<file path="config.mk">
export PLATFORM = ihp-sg13g2
export DESIGN_NAME = right_counter_items
export DESIGN_NICKNAME = d
export VERILOG_FILES = /design/src/rtl/right_counter_items.sv
export SDC_FILE = /design/constraint.sdc
export NUM_CORES = 1
export LEC_CHECK = 0
export BUFFER_PORTS_ARGS = -buffer_cell sg13g2_buf_2
export CORE_MARGIN = 35
export CORE_UTILIZATION = 45
export CTS_CLUSTER_SIZE = 7
export DETAILED_ROUTE_END_ITERATION = 7
export GPL_TIMING_DRIVEN = 1
export PLACE_DENSITY = 0.68
export SLEW_MARGIN = 30
export SYNTH_ARGS = -nofsm -noshare
export SYNTH_HDL_FRONTEND = slang
export SYNTH_SLANG_ARGS = --single-unit
export TNS_END_PERCENT = 5
</file>
<file path="constraint.sdc">
create_clock -name Clk -period 1.23 [get_ports Clk]
set_input_delay 0.3075 -clock Clk [delete_from_list [all_inputs] [get_ports Clk]]
set_output_delay 0.3075 -clock Clk [all_outputs]
set_load 0.01 [all_outputs]
</file>
<file path="src/rtl/right_counter_items.sv">
// rtl/right_counter_items.sv - right-wall counter column item exchange controller
// A press at a legal counter transfers items between the penguin's hand and that counter slot.
module right_counter_items (
  input  logic        Clk,
  input  logic        Reset_n,
  input  logic        touchingRightWallFlag,
  input  logic [9:0]  nearestCounterX,
  input  logic [9:0]  nearestCounterY,
  input  logic        interact,
  input  logic        discard,
  output logic [2:0]  held_item,
  output logic [17:0] counter_items,
  output logic        busy,
  output logic        done,
  output logic        nack,
  output logic        err
);

  typedef enum logic [1:0] {IDLE, DECODE, APPLY, WAIT_REL} state_t;

  state_t          state;
  logic            interact_q;
  logic [9:0]      x_q;
  logic [9:0]      y_q;
  logic            valid_q;
  logic [2:0]      idx_q;
  logic [5:0][2:0] slots;
  logic            press;
  logic            valid_c;
  logic [2:0]      idx_c;
  logic [2:0]      slot_s;

  assign press         = interact & ~interact_q;
  assign counter_items = slots;
  assign slot_s        = slots[idx_q];

  // Counter centres sit every 40 px starting at Y=140, all in the X=580 column.
  always_comb begin
    valid_c = 1'b0;
    idx_c   = 3'd0;
    case (y_q)
      10'd140: begin valid_c = 1'b1; idx_c = 3'd0; end
      10'd180: begin valid_c = 1'b1; idx_c = 3'd1; end
      10'd220: begin valid_c = 1'b1; idx_c = 3'd2; end
      10'd260: begin valid_c = 1'b1; idx_c = 3'd3; end
      10'd300: begin valid_c = 1'b1; idx_c = 3'd4; end
      10'd340: begin valid_c = 1'b1; idx_c = 3'd5; end
      default: begin valid_c = 1'b0; idx_c = 3'd0; end
    endcase
    if (x_q != 10'd580) begin
      valid_c = 1'b0;
      idx_c   = 3'd0;
    end
  end

  always_ff @(posedge Clk or negedge Reset_n) begin
    if (!Reset_n) begin
      state      <= IDLE;
      interact_q <= 1'b1;
      x_q        <= 10'd0;
      y_q        <= 10'd0;
      valid_q    <= 1'b0;
      idx_q      <= 3'd0;
      held_item  <= 3'd0;
      slots      <= {3'd0, 3'd3, 3'd0, 3'd2, 3'd0, 3'd1};
      busy       <= 1'b0;
      done       <= 1'b0;
      nack       <= 1'b0;
      err        <= 1'b0;
    end else begin
      interact_q <= interact;
      done       <= 1'b0;
      nack       <= 1'b0;
      err        <= 1'b0;
      case (state)
        IDLE: begin
          if (press && touchingRightWallFlag) begin
            x_q   <= nearestCounterX;
            y_q   <= nearestCounterY;
            busy  <= 1'b1;
            state <= DECODE;
          end else if (press) begin
            state <= WAIT_REL;
          end else if (discard) begin
            held_item <= 3'd0;
          end
        end
        DECODE: begin
          valid_q <= valid_c;
          idx_q   <= idx_c;
          state   <= APPLY;
        end
        APPLY: begin
          busy  <= 1'b0;
          state <= WAIT_REL;
          if (!valid_q) begin
            err <= 1'b1;
          end else if (held_item == 3'd0 && slot_s == 3'd0) begin
            nack <= 1'b1;
          end else begin
            // Place, pick up and exchange all reduce to swapping hand and slot.
            slots[idx_q] <= held_item;
            held_item    <= slot_s;
            done         <= 1'b1;
          end
        end
        WAIT_REL: begin
          if (!interact) state <= IDLE;
        end
        default: state <= IDLE;
      endcase
    end
  end

endmodule

</file>
# [Yosys cells after proc, flatten, opt, wreduce, memory -nomap -nowiden]
# Cells that the tools add are included.
# W data, S select, Z words.
[word_totals] reg_bits=52 inputBits=25 mem_bits_ro=0 latchBits=0 n_memories=0 ramBits=0
[op_classes] muxes=29 n_lt_le_gt_ge=2 div=0 add_sub_neg=0 n_eq_ne=18 multipliers=0 bitwise=3 n_shift=0 reduce_logical=13
[ops] cell="$eq A10 B8 Y1 const B" count=3
[ops] cell="$eq A10 B9 Y1 const B" count=3
[ops] cell="$mux W3" count=8
[ops] cell="$bwmux W18" count=1
[ops] cell="$pmux W3 S5" count=1
[ops] cell="$ne A2 B2 Y1 const B" count=7
[ops] cell="$mux W1" count=11
[ops] cell="$ne A10 B10 Y1 const B" count=1
[ops] cell="$bmux W3 S3" count=1
[ops] cell="$demux W3 S3" count=1
[ops] cell="$pmux W2 S4" count=1
[ops] cell="$logic_not A3 Y1" count=2
[ops] cell="$mux W2" count=3
[ops] cell="$pmux W3 S2" count=1
[ops] cell="$reduce_and A2 Y1" count=3
[ops] cell="$reduce_and A6 Y1" count=1
[ops] cell="$reduce_or A6 Y1" count=1
[ops] cell="$eq A2 B2 Y1 const B" count=2
[ops] cell="$lt A3 B4 Y1 const B" count=1
[ops] cell="$ge A3 B1 Y1 const B" count=1
[ops] cell="$logic_and A1 B1 Y1" count=3
[ops] cell="$ne A3 B3 Y1 const B" count=1
[ops] cell="$reduce_and A3 Y1" count=1
[ops] cell="$eq A2 B1 Y1 const B" count=1
[ops] cell="5 further kinds" count=6

# [Logic depth before layout (Yosys ltp)]
# Gate-level depths: netlist of the first run.
[logic_depth] word_depth=7 mapped_depth=8 mapped_depth_nobuf=6

# [Least setup slack after synthesis of the first run]
# Ideal clock, no wire load.
[synth_timing] path_kind="register to register" from="reg idx_q[0]" to="reg slots (netlist bit counter_items[7])" setup_time_ps=122 synth_period_minus_slack_ps=1128 path_stages_with_launch=7 t_arrival_ps=1006 setup_slack_ps=102 cell_sequence="dfrbpq_1 buf_16 mux2_1 a221oi_1 nand3b_1 nand2b_1 mux2_1"
[synth_via] elab_chain_cells=6
[synth_lines] element="from (decl)" line_no="26" text="logic [2:0] idx_q;"
[synth_lines] element="from (signal assigned)" line_no="90" text="idx_q <= idx_c;"
[synth_lines] element="branches (longest 6 deep; another with $lt A3 B4 Y1)"
[synth_lines] element="to (signal assigned)" line_no="65" text="slots <= {3'd0, 3'd3, 3'd0, 3'd2, 3'd0, 3'd1};"
[synth_lines] element="to (signal, indexed assignment)" line_no="102" text="slots[idx_q] <= held_item;"
[synth_lines] element="to (decl)" line_no="27" text="logic [5:0][2:0] slots;"
# Several ways; the timed one is not identified. The select of a mux whose other input is x is not followed.
# A chain may end at the register's enable or synchronous reset.

# [Worst setup path in the final report of the first run]
# Ends and elaborated chain as after synthesis.

==> out/qor.yml, run 1 <==
sta:
  grt_setup_unrepaired: "true"
  drv_fanout: 0
  fin_crit_sh_pct: 98.9
  final.min_clock_period_ns: 1.22
  worstMarginPinSlew_ns: 0.284
  hold_violations: 0
  drv_slew: 0
  fmax_mhz: 822
  finClkSkew_ns: 0.00483
  finalSetupViolations: 0
  relSlewSlack_pct: 88.7
worst_setup_path:
  critPathMaxFanout: 8
  cp_top_family: "simple AND/OR/NAND/NOR gates"
  worst-setup-path-type: "reg -> reg"
  critPathLaunchType: "flop"
  reg2reg_from: "idx_q[0]"
  cp_num_buf_inv: 2
  required_ns: 1.35
  crit_chain: "buf_8 > buf_1 > nand2b_1 > a21oi_1 > a221oi_1 > nand3b_1 > nand2b_1 > mux2_1"
  cp-end-kind: "flop"
  crit_slowest_cell: "dfrbpq_1"
  cpMostUsedCell: "nand2b_1"
  r2r_cells: 8
  cpPeakStageDelay_ns: 0.20
  crit_arrival_ns: 1.34
  r2r_end: "counter_items[7]"
  r2r_setup_slack_ns: 0.01
detailed_routing:
  viasPerCell: 5.74
  dr.pass1.iters: 4
  wl_metal4_um: 91
  dr_wl_metal3_mm: 3.88
  via_count: 1774
  drtAntennaViolNets: 0
  drtIter0Drc: 109
  wirelength_metal2_mm: 4.27
  wl_per_cell_um: 26.7
  routed_wl_mm: 8.25
  drc_errors: 0
hold_path:
  timing.hold.worst.start: "interact"
  whs_endpoint: "interact_q"
  min_path_cells: 2
  hp-class: "in -> reg"
final_layout:
  num_antenna_cells: 0
  syn_to_final_growth_pct: 19.1
  nets: 332
  post-route-util_pct: 56.2
  n_fill_cell: 511
  mostFrequentLayoutCells: "dfrbpq_1, buf_2, mux2_1"
  drive_gt1_share_pct: 23.3
global_route:
  grt_overflow_total: 0
  track_usage_pct: 4.00
  grt_pass1_wl_mm: 12.8
  grt_start_max_net_pins: 9
  grt_pass1_vias: 1878
  grt_antenna_before_repair: 0
synthesis:
  syn_avg_cell_area_um2: 20.0
  synthesis.area_um2: 4390
  synth_nets: 244
  synth_seq_cells: 52
  synth_cell_types: 27
  synth_largest_area_cell: "dfrbpq_1"
  synth_area_leaders: "dfrbpq_1, mux2_1, nand2_1, o21ai_1, nor3_1"
  yosysWarnings: 1
  ys_seq_area_share_pct: 58.1
  yosys.area.top_type_share_pct: 58.1
  syn_inst: 219
floorplan:
  num_rows: 25
  nWellTaps: 0
  die_w_um: 169
  initial_utilization_pct: 47.2
  chipHeight_um: 169
  core-area_um2: 9300
  dieArea_um2: 28500
  pin_count: 50
run:
  maxCapViolCount: 0
clocking:
  htreeDepth: 3
  cts_sinks: 52
  root_buffer: "buf_4"
  clockBufferDepth: 2
  cts_buffers: 9
  cts_tree: "done"
  insertion_delay_ns: 0.23
  cts_hold_buffers: 0
  clk_pin_slew_ns: 0.05
placed_design:
  port_buffers: 49
  gp_congestion: 0.497
  place_hpwl_mm: 6.75
pwr:
  power.density_nw_per_um2: 834
  power_mw: 4.36
  p_leak_nw: 283
  ir_drop_mv: 14.8
status:
  outcome: "finished clean"
[timing repair]
| action | 4_1_cts | 5_1_grt |
|---|---|---|
| setup buffers | 0 | 2 |
| gates resized for setup | 0 | 1 |
| endpoints found under the setup margin | 0 | 7 |
[flip-flops by register name, summed over array words and instances, names as in the netlist, 2 cells and up]
signal,flops
y_q,10
x_q,10
state,2
idx_q,3
counter_items,18
held_item,3
[Yosys cell counts, drive strengths merged]
master and instances:
a22oi 2, nand2b 9, buf 6, a221oi 2
nand3b 4, or2 3, o21ai 17, nand3 4
a21oi 7, nor4 5, dfrbpq 52, and2 2
mux2 34, nor3 12, a21o 5, nor2 9
and4 1, nand2 26, nand4 2, inv 13
nor2b 4
[how the worst max path moves through the flow]
stage / start / to / slack [ns] / cells past startpoint
floorplan: idx_q[0] / counter_items[7] / 0.10 / 6
global placement: idx_q[0] / counter_items[7] / 0.09 / 7
detailed placement: idx_q[0] / counter_items[7] / 0.04 / 8
CTS: idx_q[0] / counter_items[7] / 0.03 / 8
global route: idx_q[0] / counter_items[7] / -0.07 / 8
finish: idx_q[0] / counter_items[7] / 0.01 / 8
[where the power goes]
group          switching, mW  internal [mW]
clock                  0.354          0.279
sequential             0.193           2.84
combinational          0.314          0.378
[logic make-up after synthesis]
| family | after synthesis | share of synthesized area (%) |
|---|---|---|
| simple gates | 81 | 16.3 |
| compound gates | 33 | 7.57 |
| mux | 34 | 14.1 |
| buf+inv | 19 | 3.93 |
| flops | 52 | 58.1 |
[metal layers]
layer / part of all wire (%) / vias up / track usage (%)
Metal1: - / 985 / -
Metal2: 52 / 762 / 9.57
Metal3: 47 / 25 / 6.70
Metal4: 1.1 / 2 / 0
Metal5: 0.17 / - / 0
[worst reg2reg max path, stage by stage (launching register included)]
cell      delay (ns)
dfrbpq_1        0.20
buf_8           0.09
buf_1           0.10
nand2b_1        0.09
a21oi_1         0.07
a221oi_1        0.13
nand3b_1        0.18
nand2b_1        0.08
mux2_1          0.16
[cell type report]
cell class | instances | area [um2] | area share (%)
Inverter | 13 | 70.8 | 1.35
Clock buffer | 9 | 131 | 2.50
Sequential cell | 52 | 2550 | 48.8
Multi-Input combinational cell | 148 | 1670 | 32.1
Timing Repair Buffer | 83 | 778 | 14.9
Clock inverter | 4 | 21.8 | 0.417
[metrics by stage]
step	cell area, um2	hold WS, ns	setup WS (ns)	cells	TNS [ns]
after floorplan	4390	0.259	0.102	219	0
after global placement	5050	0.286	0.0916	294	0
after detailed placement	5050	0.296	0.0442	294	0
after CTS	5200	0.211	0.0306	307	0
after global routing	5220	0.213	-0.0714	309	-0.160
final	5220	0.221	0.0134	309	0
No activity file was read; power rests on OpenSTA's default activity.
==> run 2: changes to the inputs <==
PLACE_DENSITY = 0.75   (was 0.68)
==> out/qor.yml, run 2 (synthesis gave the netlist of run 1 again) <==
clocking:
  root_buffer: "buf_4"
  htreeDepth: 3
  insertion_delay_ns: 0.23
  cts_tree: "done"
  cts_sinks: 52
  clockBufferDepth: 2
  clk_pin_slew_ns: 0.05
  cts_buffers: 9
sta:
  finClkSkew_ns: 0.00597
  fin_crit_sh_pct: 97.0
  finalSetupViolations: 0
  fmax_mhz: 838
  final.min_clock_period_ns: 1.19
  drv_fanout: 0
  hold_violations: 0
  relSlewSlack_pct: 90.6
  grt_setup_unrepaired: "false"
  worstMarginPinSlew_ns: 0.237
  setup_tns_ns: 0
  drv_slew: 0
floorplan:
  num_rows: 25
  pin_count: 50
  core-area_um2: 9300
  nWellTaps: 0
  dieArea_um2: 28500
  chipHeight_um: 169
  die_w_um: 169
  initial_utilization_pct: 47.2
worst_setup_path:
  crit_arrival_ns: 1.31
  r2r_setup_slack_ns: 0.04
  critPathLaunchType: "flop"
  cp-end-kind: "flop"
  reg2reg_from: "idx_q[0]"
  critPathMaxFanout: 7
  r2r_end: "counter_items[7]"
  worst-setup-path-type: "reg -> reg"
  r2r_cells: 6
  required_ns: 1.34
final_layout:
  drive_gt1_share_pct: 23.6
  nets: 328
  largest_reg_flops: 18
  num_antenna_cells: 0
  fin_cells: 305
  layout.cells.most_common: "buf_2"
  syn_to_final_growth_pct: 17.3
  mostFrequentLayoutCells: "buf_2, dfrbpq_1, mux2_1"
  n_fill_cell: 516
placed_design:
  port_buffers: 49
  gp_congestion: 0.512
  place_hpwl_mm: 6.83
  dp_cells: 291
pwr:
  p_leak_nw: 286
  combPwrFrac_pct: 15.5
  netSwitchingFraction_pct: 20.0
  ir_drop_mv: 13.2
  clkPwrFrac_pct: 14.7
  pwr-share-seq_pct: 69.9
  internal_power_mw: 3.48
  power.density_nw_per_um2: 846
  switching_power_mw: 0.872
run:
  maxCapViolCount: 0
hold_path:
  timing.hold.worst.start: "interact"
  hp-class: "in -> reg"
  whs_endpoint: "interact_q"
  min_path_cells: 2
detailed_routing:
  routed_wl_mm: 8.36
  drtIter0Drc: 95
  viasPerCell: 5.87
  drtAntennaViolNets: 0
  dr.pass1.iters: 4
  drc_errors: 0
  via_count: 1790
  wl_per_cell_um: 27.4
global_route:
  grt_antenna_before_repair: 0
  grt_start_max_net_pins: 9
  grt_overflow_total: 0
  grt_pass1_wl_mm: 12.6
  grt_pass1_vias: 1857
  track_usage_pct: 3.97
status:
  outcome: "finished clean"
==> run 2: cell count changes in the layout (fill, tap and decap cells not counted), sizes merged <==
cell  delta
buf      -4
==> run 2: worst max-delay path, cell delays in order (launching register included) <==
cell,delay [ns]
dfrbpq_2,0.21
buf_8,0.09
mux2_1,0.16
a221oi_1,0.19
nand3b_1,0.19
nand2b_1,0.08
mux2_1,0.17
==> run 2: routing by layer <==
layer / vias to the layer above / part of all wire, % / GRT usage, % / wire [um]
Metal1: 974 / - / - / -
Metal2: 790 / 52 / 9.37 / 4330
Metal3: 24 / 46 / 6.77 / 3870
Metal4: 2 / 1.8 / 0 / 147
Metal5: - / 0.29 / 0 / 24
==> run 2: final cells by class <==
type	count	area, um2	area share, %
Multi-Input combinational cell	148	1670	32.4
Clock buffer	9	131	2.54
Sequential cell	52	2550	49.5
Clock inverter	4	21.8	0.423
Inverter	13	70.8	1.38
Timing Repair Buffer	79	706	13.7
==> run 2: worst max path at each step <==
stage | start | endpoint | slack [ns] | depth (start not counted)
after floorplan | idx_q[0] | counter_items[7] | 0.10 | 6
after global placement | idx_q[0] | counter_items[7] | 0.07 | 7
after detailed placement | idx_q[0] | counter_items[7] | 0.02 | 6
after CTS | idx_q[0] | counter_items[7] | 0.007 | 6
after global routing | idx_q[1] | counter_items[7] | 0.0007 | 6
final | idx_q[0] | counter_items[7] | 0.04 | 6
==> run 2: metrics by stage <==
| step | setup slack (ns) | area, um2 | hold WS [ns] | util, % | power (mW) |
|---|---|---|---|---|---|
| after floorplan | 0.102 | 4390 | 0.259 | - | 3.49 |
| after global placement | 0.0686 | 4980 | 0.274 | 53.6 | 3.73 |
| after detailed placement | 0.0185 | 4980 | 0.280 | 53.6 | 3.76 |
| after CTS | 0.00669 | 5140 | 0.206 | 55.2 | 4.38 |
| after global routing | 0.000735 | 5150 | 0.199 | 55.3 | 4.54 |
| final | 0.0373 | 5150 | 0.218 | 55.3 | 4.35 |
==> run 2: repair_timing <==
item                       in CTS  in global routing
pin swaps                       2                  3
gates resized for setup         0                  1
setup endpoints to repair       1                  2
setup buffers                   0                  1
hold buffers                    0                  0
cloned                          0                  0
==> run 2: power groups by stage <==
stage,logic [mW],clock network [mW],registers [mW]
6_report,0.673,0.638,3.04
5_1_grt,0.749,0.720,3.07
4_1_cts,0.684,0.656,3.04
3_5_place_dp,0.681,0,3.08
3_3_place_gp,0.662,0,3.06
2_1_floorplan,0.460,0,3.03
